`src/rtl/fetch_controller.sv`:
```
// Instruction-fetch sequencer: owns the PC, fetches over a req/ack handshake,
// presents each word to decode and takes the next PC when execute completes.
module fetch_controller #(
    parameter logic [31:0] RESET_PC    = 32'h0000_0000,
    parameter int unsigned ACK_TIMEOUT = 255
) (
    input  logic        i_clk,
    input  logic        i_rstn,
    input  logic        i_start,
    output logic [31:0] o_imem_addr,
    output logic        o_imem_req,
    input  logic        i_imem_ack,
    input  logic [31:0] i_imem_rdata,
    output logic [31:0] o_cpc,
    output logic [31:0] o_inst,
    output logic        o_inst_valid,
    input  logic        i_exec_done,
    input  logic [31:0] i_npc,
    input  logic        i_halt,
    output logic [31:0] o_retired,
    output logic        o_halted,
    output logic        o_err,
    output logic [1:0]  o_err_code
);

    typedef enum logic [2:0] {
        StIdle,
        StFetch,
        StIssue,
        StHalt,
        StErr
    } state_e;

    localparam logic [7:0] TimeoutLim = 8'(ACK_TIMEOUT);
    localparam logic [1:0] CodeMisalign = 2'b01;
    localparam logic [1:0] CodeTimeout  = 2'b10;

    state_e      r_state;
    state_e      w_state_nxt;
    logic [31:0] r_pc;
    logic [31:0] w_pc_nxt;
    logic [31:0] r_inst;
    logic [31:0] w_inst_nxt;
    logic [31:0] r_retired;
    logic [31:0] w_retired_nxt;
    logic [1:0]  r_err_code;
    logic [1:0]  w_err_code_nxt;
    logic [7:0]  r_tmo_cnt;
    logic [7:0]  w_tmo_cnt_nxt;
    logic [7:0]  w_tmo_cnt_inc;

    assign w_tmo_cnt_inc = r_tmo_cnt + 8'd1;

    always_comb begin
        w_state_nxt    = r_state;
        w_pc_nxt       = r_pc;
        w_inst_nxt     = r_inst;
        w_retired_nxt  = r_retired;
        w_err_code_nxt = r_err_code;
        w_tmo_cnt_nxt  = r_tmo_cnt;

        unique case (r_state)
            StIdle: begin
                if (i_start) begin
                    w_state_nxt   = StFetch;
                    w_tmo_cnt_nxt = 8'd0;
                end
            end

            StFetch: begin
                // An ack arriving in the same cycle as the timeout still wins.
                if (i_imem_ack) begin
                    w_inst_nxt    = i_imem_rdata;
                    w_tmo_cnt_nxt = 8'd0;
                    w_state_nxt   = StIssue;
                end else if (w_tmo_cnt_inc == TimeoutLim) begin
                    w_tmo_cnt_nxt  = w_tmo_cnt_inc;
                    w_err_code_nxt = CodeTimeout;
                    w_state_nxt    = StErr;
                end else begin
                    w_tmo_cnt_nxt = w_tmo_cnt_inc;
                end
            end

            StIssue: begin
                if (i_exec_done) begin
                    w_retired_nxt = r_retired + 32'd1;
                    if (i_halt) begin
                        w_state_nxt = StHalt;
                    end else if (i_npc[1:0] != 2'b00) begin
                        w_err_code_nxt = CodeMisalign;
                        w_state_nxt    = StErr;
                    end else begin
                        w_pc_nxt      = i_npc;
                        w_tmo_cnt_nxt = 8'd0;
                        w_state_nxt   = StFetch;
                    end
                end
            end

            StHalt: begin
                w_state_nxt = StHalt;
            end

            StErr: begin
                w_state_nxt = StErr;
            end

            default: begin
                w_state_nxt = StIdle;
            end
        endcase
    end

    always_ff @(posedge i_clk or negedge i_rstn) begin
        if (!i_rstn) begin
            r_state    <= StIdle;
            r_pc       <= RESET_PC;
            r_inst     <= 32'd0;
            r_retired  <= 32'd0;
            r_err_code <= 2'b00;
            r_tmo_cnt  <= 8'd0;
        end else begin
            r_state    <= w_state_nxt;
            r_pc       <= w_pc_nxt;
            r_inst     <= w_inst_nxt;
            r_retired  <= w_retired_nxt;
            r_err_code <= w_err_code_nxt;
            r_tmo_cnt  <= w_tmo_cnt_nxt;
        end
    end

    // Handshake and status flags decode from state alone, so reset drops them at once.
    assign o_imem_req   = (r_state == StFetch);
    assign o_inst_valid = (r_state == StIssue);
    assign o_halted     = (r_state == StHalt);
    assign o_err        = (r_state == StErr);
    assign o_imem_addr  = r_pc;
    assign o_cpc        = r_pc;
    assign o_inst       = r_inst;
    assign o_retired    = r_retired;
    assign o_err_code   = r_err_code;

endmodule

```
`config.mk`:
```
export PLATFORM = ihp-sg13g2
export DESIGN_NAME = fetch_controller
export DESIGN_NICKNAME = d
export VERILOG_FILES = /design/src/rtl/fetch_controller.sv
export SDC_FILE = /design/constraint.sdc
export NUM_CORES = 1
export LEC_CHECK = 0
export BUFFER_PORTS_ARGS = -buffer_cell sg13g2_buf_2
export CAP_MARGIN = 25
export CORE_MARGIN = 30
export CORE_UTILIZATION = 49
export CTS_CLUSTER_DIAMETER = 150
export CTS_CLUSTER_SIZE = 6
export DETAILED_ROUTE_END_ITERATION = 10
export GPL_ROUTABILITY_DRIVEN = 0
export PLACE_DENSITY = 0.92
export SYNTH_ARGS = -nofsm -noshare
export SYNTH_HDL_FRONTEND = slang
export SYNTH_SLANG_ARGS = --single-unit
```
`constraint.sdc`:
```
create_clock -name i_clk -period 1.6 [get_ports i_clk]
set_clock_uncertainty 0.05 [all_clocks]
set_input_delay 0.32 -clock i_clk [delete_from_list [all_inputs] [get_ports i_clk]]
set_output_delay 0.32 -clock i_clk [all_outputs]
set_load 0.005 [all_outputs]
```
# --- Word level (Yosys, flattened, before mapping) ---
# Index checks and enable logic that the tools add are counted.
totals:
  out_inout_bits: 134
  reg_bits: 109
  wordCells: 52
classes:
  n_reduce_logical: 10
  eq_ne: 13
  n_addsub: 2
  n_mux: 19
  bitwise_logic: 2
ops:
  columns: ["op", "n"]
  rows:
  - ["$mux 8", 5]
  - ["$add 32x1->32 const B", 1]
  - ["$pmux 8 s3", 1]
  - ["$mux 3", 6]
  - ["$pmux 3 s5", 1]
  - ["$mux 2", 5]
  - ["$add 8x1->8 const B", 1]
  - ["$eq 8x8->1 const B", 1]
  - ["$ne 2x2->1 const B", 4]
  - ["$eq 3x2->1 const B", 2]
  - ["$ne 2x1->1 const B", 3]
  - ["$reduce_and 6->1", 1]
  - ["$reduce_and 5->1", 1]
  - ["$pmux 2 s2", 1]
  - ["$reduce_and 2->1", 2]
  - ["$reduce_and 4->1", 1]
  - ["$reduce_bool 2->1", 2]
  - ["$eq 3x1->1 const B", 1]
  - ["$eq 3x3->1 const B", 1]
  - ["$logic_not 3->1", 1]
  - ["$ne 3x1->1 const B", 1]
  - ["$reduce_and 3->1", 1]
  - ["$reduce_bool 3->1", 1]
  - ["$not 1->1", 2]

# --- Logic depth before layout (Yosys ltp) ---
# Gate-level depths: netlist (run 1).
logic_depth:
  word_depth: 5
  depth_mapped: 7
  ltp_nobuf: 5

# --- Worst setup path after synthesis (run 1) ---
# Ideal clock, no wire load.
synth_path:
  kind: "register to register"
  start: "register r_retired[1] (netlist: o_retired[1])"
  end: "register r_retired[18] (netlist: o_retired[18])"
  arrival_time_ns: 1.148
  slack_ns: 0.279
  stages_incl_launch_ff: 6
  synth_period_minus_slack_ns: 1.321
  t_required_ns: 1.427
  setup_ns: 0.123
  cell_sequence: "dfrbpq_1 -> nand4_1 -> nor4_2 -> and2_1 -> nand4_1 -> xnor2_1"
synth_between:
  elab_chain_cells: 1
synth_rtl:
  columns: ["item", "line", "text"]
  rows:
  - ["start: declaration", "44", "logic [31:0] r_retired;"]
  - ["start signal: assignment", "127", "r_retired <= w_retired_nxt;"]
  - ["$add 32x1->32", "87", "w_retired_nxt = r_retired + 32'd1;"]
# Every way passes these cells.
# A chain may end at the register's enable or synchronous reset.

# --- Worst setup path in the final report (run 1) ---
layout_path:
  start: "register r_state[0]"
  end: "register r_retired[26] (netlist: o_retired[26])"
layout_between:
  elab_chain_cells: 2
layout_rtl:
  columns: ["item", "line", "text"]
  rows:
  - ["start: declaration", "38", "state_e r_state;"]
  - ["start signal: assignment", "117", "r_state <= StIdle;"]
  - ["start signal: assignment", "124", "r_state <= w_state_nxt;"]
  - ["$eq 3x2->1", "62", "unique case (r_state)"]
  - ["$reduce_and 2->1 (no source line)", null, null]
# Every way passes these cells.

==> out/qor.yml, run 1 <==
max_cap_violations: 0
rows: 34
min_from: "i_npc[20]"
port_buffers: 203
status: "finished, violations left"
grtUsageTotal_pct: 7.437
power_density_nw_per_um2: 800.2
path_max_fanout: 8
yosysWarningCount: 1
synth_compound_area_share_pct: 2.900
layout_setup_ws_ps: 135.2
slowest_stage: "nor4_2"
dp_slack_ps: 94.37
synth_comb_area_leader: "multiplexers"
rr_endpoint: "o_retired[26]"
post-route-period-util_pct: 91.55
hold_viol_final: 0
drv_fanout: 1
synthMuxAreaShare_pct: 13.22
failed_checks: "fanout limit"
worstPathRequired_ps: 1760
yosys.area_share.simple_pct: 11.00
core_area_um2: 16900
fin_util_pct: 63.53
firstDrtPassIters: 4
critPathKind: "reg2reg"
fillCellCount: 787
die_area_um2: 36770
crit_chain: "or2_1 > nor4_2 > nand4_1 > buf_1 > nor3_1 > xor2_1"
first_iter_violations: 195
synth_fp_nets: 451
place.detailed.hpwl_um: 17430
ctsHoldBuffers: 0
setup_viol: 0
min_period_ps: 1465
antenna_found_initial: 0
critPathBufInv: 1
regArea_um2: 5340
irDropWorstVdd_uv: 10940
clockBufferDepth: 2
n_antenna_cell: 0
arrival_ps: 1620
layout.nets: 671
ys_ff_latch: 109
holdPathEnd: "o_cpc[20]"
wl_metal3_um: 9021
cts_made_buffers: 17
synth_xor_area_share_pct: 5.460
insertion_delay_ps: 330
hold_path_class: "in2reg"
postCtsSetupBuffers: 0
r2r_start: "r_state[0]"
slew_headroom_pct: 87.32
grt_first_pass_wirelength_um: 29660
grt.overflow.total: 0
grt_max_degree: 17
yosysSeqAreaShare_pct: 62.76
cp-end-kind: "flop"
taps: 0
cts_max_level: 4
rr_worst_depth: 6
ys_types: 27
syn_area_per_cell_um2: 22.33
wl_metal2_um: 11560
wl_per_cell_um: 34.66
critPathTopFamily: "simple AND/OR/NAND/NOR gates"
wl_metal4_um: 286
cts_tree: "done"
pin_count: 204
slowest_delay_ps: 270
drcViolationCount: 0
start_util_pct: 50.33
netlist_instances: 381
cts_resized: 0
die_w_um: 191.8
grt_pass1_vias: 3758
cp-start-kind: "flop"
drtAntennaViolNets: 0
clk_pin_slew_worst_paths_ps: 40
fmax_mhz: 682.7
slew_viol_final: 0
syn_area_um2: 8508
multiInputGateArea_um2: 2772
clock-root-buffer: "buf_4"
cts.sinks: 109
r2r_slack_ps: 140
avgViaCountPerCell: 5.852
vias: 3523
leakage_nw: 466.1
tightest_slew_ps: 318.0
die_height_um: 191.8
drive_gt1_share_pct: 38.21
syn_to_final_growth_pct: 26.21
whs_path_depth: 2
drt_wl_total_um: 20870
-- through the flow --
step	TNS (ps)	total power [mW]	hold slack [ps]	instance area (µm²)	std cells
3_3_place_gp	0	7.182	214.4	10310	579
4_1_cts	0	8.680	108.5	10720	599
5_1_grt	-25.97	8.968	90.62	10740	602
2_1_floorplan	0	6.094	196.3	8508	381
3_5_place_dp	0	7.279	220.2	10310	579
6_report	0	8.593	126.9	10740	602
-- cell type report --
type | count | share of cell area (%)
flip-flops and latches | 109 | 49.73
multi-input cells | 217 | 25.82
repair buffers | 245 | 20.09
clock buffers | 17 | 3.650
inverters | 11 | 0.5576
clock inverters | 3 | 0.1521
-- cell usage in the layout, fill, tap and decap left out, types with 10 or more instances in the layout --
master    count
xnor2_1      22
o21ai_1      15
dfrbpq_1    109
buf_2       209
xor2_1       10
nand2_1      15
mux2_1       62
buf_1        36
nand3_1      12
inv_1        14
nor2_1       14
nand4_1      12
and2_1       10
buf_8        16
-- worst max-delay path by stage --
stage / startpoint / endpoint / slack (ps) / depth (start not counted)
2_1_floorplan: o_retired[1] / o_retired[18] / 280 / 5
4_1_cts: o_retired[1] / o_retired[26] / 70 / 6
3_5_place_dp: o_retired[1] / o_retired[26] / 90 / 6
6_report: r_state[0] / o_retired[26] / 140 / 6
5_1_grt: o_retired[0] / o_retired[26] / -20 / 6
3_3_place_gp: o_retired[1] / o_retired[26] / 140 / 6
-- routing by layer --
metal / vias up / part of all wire [%] / global-route usage, %
Metal1: 1811 / - / -
Metal2: 1651 / 55 / 19.12
Metal3: 61 / 43 / 11.36
Metal4: 0 / 1.4 / 0.1210
Metal5: - / 0 / 0
-- sequential cells by signal, summed over array words and instances, names as in the netlist --
| signal | count |
|---|---|
| o_err_code | 2 |
| o_retired | 32 |
| o_cpc | 32 |
| o_inst | 32 |
| r_state | 3 |
| r_tmo_cnt | 8 |
-- synth_stat cells, drive strengths merged --
| cell type | number | area share, % |
|---|---|---|
| nand2 | 16 | 1.4 |
| a21oi | 8 | 0.85 |
| dfrbpq | 109 | 63 |
| mux2 | 62 | 13 |
| nor3 | 8 | 0.94 |
| nor4 | 8 | 1.3 |
| and3 | 3 | 0.45 |
| buf | 44 | 3.9 |
| o21ai | 15 | 1.6 |
| nand4 | 12 | 1.5 |
| nand3b | 3 | 0.45 |
| or2 | 1 | 0.11 |
| inv | 11 | 0.70 |
| xnor2 | 22 | 3.8 |
| xor2 | 10 | 1.7 |
| and2 | 10 | 1.1 |
| and4 | 3 | 0.51 |
| nor2 | 14 | 1.2 |
| nand2b | 6 | 0.64 |
| a21o | 3 | 0.45 |
| or3 | 1 | 0.15 |
| nand3 | 12 | 1.3 |
-- kinds of logic (layout without fill, tap and decap cells) --
family / Yosys count / after routing
and+or+nand+nor: 97 / 97
xor gates and xnor gates: 32 / 32
DFF: 109 / 109
muxes: 62 / 62
AOI/OAI and AO/OA: 26 / 26
buffers and inverters: 55 / 276
-- worst register-to-register path, stage by stage, from the launching register on --
cell and delay (ps):
dfrbpq_1 230, or2_1 210, nor4_2 270, nand4_1 150
buf_1 170, nor3_1 140, xor2_1 130
-- where the power goes --
part	switching, mW	internal (mW)
Clock	0.619	0.760
Sequential	0.366	4.82
Combinational	0.894	1.13
Total	1.88	6.71
Power figures use the tool's default switching activity.
==> inputs of run 2 (changes only) <==
Settings changed: PLACE_DENSITY 0.92 to 0.81, RECOVER_POWER from default to 100.
==> out/qor.yml, run 2 (same netlist as run 1, synthesis figures left out) <==
status: "finished, violations left"
failed_checks: "fanout limit"
port_buffers: 203  # unchanged
critPathKind: "reg2reg"
die_height_um: 191.8  # unchanged
grt_setup_unrepaired: "no"
clk_pin_slew_worst_paths_ps: 40  # about the same
drive_gt1_share_pct: 15.00  # -23 points
core_area_um2: 16900  # unchanged
die_w_um: 191.8  # unchanged
irDropWorstVdd_uv: 8055  # -26%
fmax_mhz: 685.7  # +0.45%
wl_per_cell_um: 34.10  # -1.6%
worstPathRequired_ps: 1760  # about the same
cts_max_level: 4  # unchanged
firstDrtPassIters: 4  # unchanged
grt_pass1_vias: 3628  # -3.5%
slowest_stage: "dfrbpq_1"
finalSetupTns_ps: 0  # unchanged
wl_metal3_um: 8354  # -7.4%
fillCellCount: 897  # +14%
dp_slack_ps: 26.48  # -67.89 ps
setup_viol: 0  # unchanged
avgViaCountPerCell: 5.883  # +0.53%
max_cap_violations: 0  # unchanged
hold_viol_final: 0  # unchanged
drcViolationCount: 0  # unchanged
antenna_found_initial: 0  # unchanged
n_antenna_cell: 0  # unchanged
arrival_ps: 1620  # about the same
cts_tree: "done"
syn_to_final_growth_pct: 23.10
final_area_um2: 10470  # -2.5%
final_common_cell: "buf_1"
die_area_um2: 36770  # unchanged
holdPathEnd: "o_inst[7]"
wl_metal4_um: 382  # +34%
min_from: "i_imem_rdata[7]"
layout_common_cells: "buf_1, dfrbpq_1, buf_2"
cts.sinks: 109  # unchanged
grt_max_degree: 17  # unchanged
whs_ps: 126.3  # -0.5710 ps
taps: 0  # unchanged
first_iter_violations: 162  # -17%
grtUsageTotal_pct: 7.304  # -0.13 points
slew_viol_final: 0  # unchanged
slew_headroom_pct: 85.13  # -2.2 points
start_util_pct: 50.33  # unchanged
grt.overflow.total: 0  # unchanged
fin_util_pct: 61.96  # -1.6 points
r2r_start: "o_retired[7]"
finalPower_mw: 8.330  # -3.1%
clock-root-buffer: "buf_4"
wl_metal2_um: 11720  # +1.4%
cp-end-kind: "flop"
rr_endpoint: "o_retired[24]"
slowest_delay_ps: 250  # -20 ps
clockBufferDepth: 2  # unchanged
drtAntennaViolNets: 0  # unchanged
rows: 34  # unchanged
cts_made_buffers: 17  # unchanged
vias: 3530  # +0.20%
dp_cells: 578  # -0.17%
hold_path_class: "in2reg"
leakage_nw: 456.5  # -2.1%
whs_path_depth: 2  # unchanged
insertion_delay_ps: 330  # about the same
layout_setup_ws_ps: 141.7  # +6.493 ps
path_max_fanout: 8  # unchanged
cp-start-kind: "flop"
place.detailed.hpwl_um: 17330  # -0.57%
pin_count: 204  # unchanged
drt_wl_total_um: 20460  # -2.0%
crit_chain: "nand4_1 > buf_2 > nor4_2 > nand4_1 > buf_1 > nor3_1 > xor2_1"
tightest_slew_ps: 372.7  # +54.69 ps
dpl_cell_area_um2: 10300  # about the same
rr_worst_depth: 7  # +1
min_period_ps: 1458  # -6.493 ps
drv_fanout: 1  # unchanged
power_density_nw_per_um2: 795.4  # -0.60%
post-route-period-util_pct: 91.15  # -0.41 points
r2r_slack_ps: 140  # about the same
grt_first_pass_wirelength_um: 29190  # -1.6%
final_cells: 600  # -0.33%
layout.nets: 669  # -0.30%
crit_top_cell: "nand4_1"
## run 2: repair_timing
| action | 4_1_cts | 5_1_grt |
|---|---|---|
| hold buffers | 0 | 0 |
| setup endpoints to repair | 2 | 4 |
| gates cloned | 0 | 0 |
| setup buffers | 0 | 2 |
| resized for setup | 1 | 0 |
| pin swaps | 0 | 1 |
## run 2: worst max path at each step
stage	start	endpoint	slack (ps)
final	o_retired[7]	o_retired[24]	140
after global routing	o_retired[11]	o_retired[24]	2
after CTS	o_retired[8]	o_retired[24]	90
after detailed placement	o_retired[8]	o_retired[24]	30
after global placement	o_retired[8]	o_retired[24]	190
after floorplan	o_retired[1]	o_retired[18]	280
## run 2: critical path: cells and delay by family, from the launching register on
kind,cells,cell delay (ps)
and+or+nand+nor,4,610
DFF,1,250
buffers and inverters,2,290
xor gates and xnor gates,1,130
## run 2: layer usage
layer | up-vias | part of all wire [%] | global-route usage (%)
Metal1 | 1807 | - | -
Metal2 | 1653 | 57 | 19.57
Metal3 | 68 | 41 | 10.63
Metal4 | 2 | 1.9 | 0
Metal5 | - | 0.015 | 0
## run 2: layout make-up
type	instances	area, µm²	area share (%)
timing repair buffer	243	1889	18.04
clock buffer	17	391.9	3.742
inverter	11	59.88	0.5717
clock inverter	3	16.33	0.1559
multi-input combinational	217	2776	26.51
sequential	109	5340	50.99
## run 2: power by group
group	internal (mW)	switching [mW]
Sequential	4.82	0.342
Combinational	0.918	0.866
Clock	0.760	0.626
Total	6.50	1.83
==> inputs of run 3 (changes only) <==
Settings changed: CORE_ASPECT_RATIO from default to 0.75.
==> out/qor.yml, run 3 (same netlist as run 1, synthesis figures left out) <==
status: "finished, violations left"
failed_checks: "fanout limit"
drtAntennaViolNets: 0  # unchanged
pin_count: 204  # unchanged
grtUsageTotal_pct: 7.308  # about the same
fillCellCount: 882  # -1.7%
grt.overflow.total: 0  # unchanged
hold_viol_final: 0  # unchanged
die_height_um: 174.1  # -9.2%
fin_util_pct: 63.12  # +1.2 points
fmax_mhz: 696.5  # +1.6%
crit_start: "o_retired[1]"
avgViaCountPerCell: 5.781  # -1.7%
cts.sinks: 109  # unchanged
cts_max_level: 4  # unchanged
slew_headroom_pct: 88.80  # +3.7 points
cp-end-kind: "flop"
start_util_pct: 49.46  # -0.87 points
drive_gt1_share_pct: 14.52  # -0.48 points
antenna_found_initial: 0  # unchanged
cp-endpoint: "o_retired[10]"
r2r_start: "o_retired[1]"
rows: 30  # -12%
slowest_delay_ps: 300  # +50 ps
syn_to_final_growth_pct: 27.62
grt_setup_unrepaired: "no"
crit_top_cell: "nand4_1"
layout_common_cells: "buf_1, dfrbpq_1, buf_2"
tightest_slew_ps: 280.8  # -91.95 ps
crit_chain: "nand4_1 > nor4_1 > buf_1 > nand4_1 > xnor2_1"
die_w_um: 212.2  # +11%
wl_metal2_um: 10400  # -11%
grt_pass1_vias: 3723  # +2.6%
grt_first_pass_wirelength_um: 29710  # +1.8%
final_common_cell: "buf_1"
worstPathRequired_ps: 1720  # -40 ps
cts_made_buffers: 17  # unchanged
clock-root-buffer: "buf_8"
critPathTopFamily: "simple AND/OR/NAND/NOR gates"
finalSetupTns_ps: 0  # unchanged
critical_path_depth: 5  # -2
vias: 3503  # -0.76%
multiInputGateArea_um2: 2762  # -0.52%
wl_metal4_um: 164  # -57%
wl_per_cell_um: 34.12  # about the same
regArea_um2: 5340  # unchanged
hold_path_class: "in2reg"
layout.nets: 675  # +0.90%
n_antenna_cell: 0  # unchanged
first_iter_violations: 159  # -1.9%
clk_pin_slew_worst_paths_ps: 30  # about the same
max_cap_violations: 0  # unchanged
min_period_ps: 1436  # -22.51 ps
cts_resized: 0  # -1
insertion_delay_ps: 300  # -30 ps
grt_max_degree: 17  # unchanged
arrival_ps: 1560  # -60 ps
path_max_fanout: 8  # unchanged
power_density_nw_per_um2: 852.7  # +7.2%
r2r_slack_ps: 160  # +20 ps
cp-start-kind: "flop"
core_area_um2: 17200  # +1.8%
rr_endpoint: "o_retired[10]"
die_area_um2: 36940  # +0.45%
slew_viol_final: 0  # unchanged
irDropWorstVdd_uv: 5610  # -30%
drv_fanout: 1  # unchanged
slowest_stage: "nor4_1"
drcViolationCount: 0  # unchanged
place.detailed.hpwl_um: 17440  # +0.63%
wl_metal3_um: 10110  # +21%
taps: 0  # unchanged
firstDrtPassIters: 4  # unchanged
rr_worst_depth: 5  # -2
critPathKind: "reg2reg"
port_buffers: 203  # unchanged
drt_wl_total_um: 20680  # +1.1%
cts_tree: "done"
critPathBufInv: 1  # -1
post-route-period-util_pct: 89.74  # -1.4 points
setup_viol: 0  # unchanged
leakage_nw: 465.6  # +2.0%
clockBufferDepth: 2  # unchanged
## run 3: cell types whose count changed in the layout (fill, tap and decap cells not counted), sizes merged
cell,before,now
buf,260,266
## run 3: power by group
part / switching (mW) / total, mW / internal, mW
sequential: 0.353 / 5.18 / 4.83
combinational: 0.905 / 1.83 / 0.930
clock: 0.742 / 2.24 / 1.50
total: 2.00 / 9.26 / 7.26
## run 3: how the worst min path moves through the flow
stage / slack [ps] / startpoint / cells after the start / to
floorplan: 200 / r_state[2] / 1 / r_state[1]
global placement: 210 / r_state[2] / 1 / r_state[1]
detailed placement: 220 / r_state[2] / 1 / r_state[1]
CTS: 140 / i_npc[9] / 2 / o_cpc[9]
global route: 140 / i_npc[3] / 2 / o_cpc[3]
finish: 160 / i_npc[9] / 2 / o_cpc[9]
## run 3: layout make-up
type / instances / area share, %
flip-flops and latches: 109 / 49.18
multi-input cells: 217 / 25.43
repair buffers: 249 / 17.78
clock buffers: 17 / 6.902
inverters: 11 / 0.5515
clock inverters: 3 / 0.1504
## run 3: worst reg2reg max path: stages, from the launching register on
cell and delay [ps]:
dfrbpq_1 230, nand4_1 230, nor4_1 300, buf_1 240
nand4_1 160, xnor2_1 120
## run 3: through the flow
step                      hold WS, ps  area, µm²  power, mW  worst slack, ps  cells
final                           164.5      10860      9.258            164.2    606
after global routing            144.8      10860      9.631            3.788    606
after CTS                       139.8      11150      9.578            182.8    604
after detailed placement        219.4      10390      7.298            153.5    584
after global placement          211.4      10390      7.224            186.8    584
after floorplan                 196.3       8508      6.094            279.4    381
## run 3: layer usage
metal	track usage [%]	vias up	part of all wire, %
Metal5	0	-	0
Metal2	17.00	1641	50
Metal3	12.65	38	49
Metal1	-	1824	-
Metal4	0	0	0.79
## run 3: timing repair
action | 4_1_cts | 5_1_grt
setup endpoints to repair | 0 | 1
setup buffers | 0 | 2
hold buffers | 0 | 0
endpoints found under the hold margin | 0 | 0
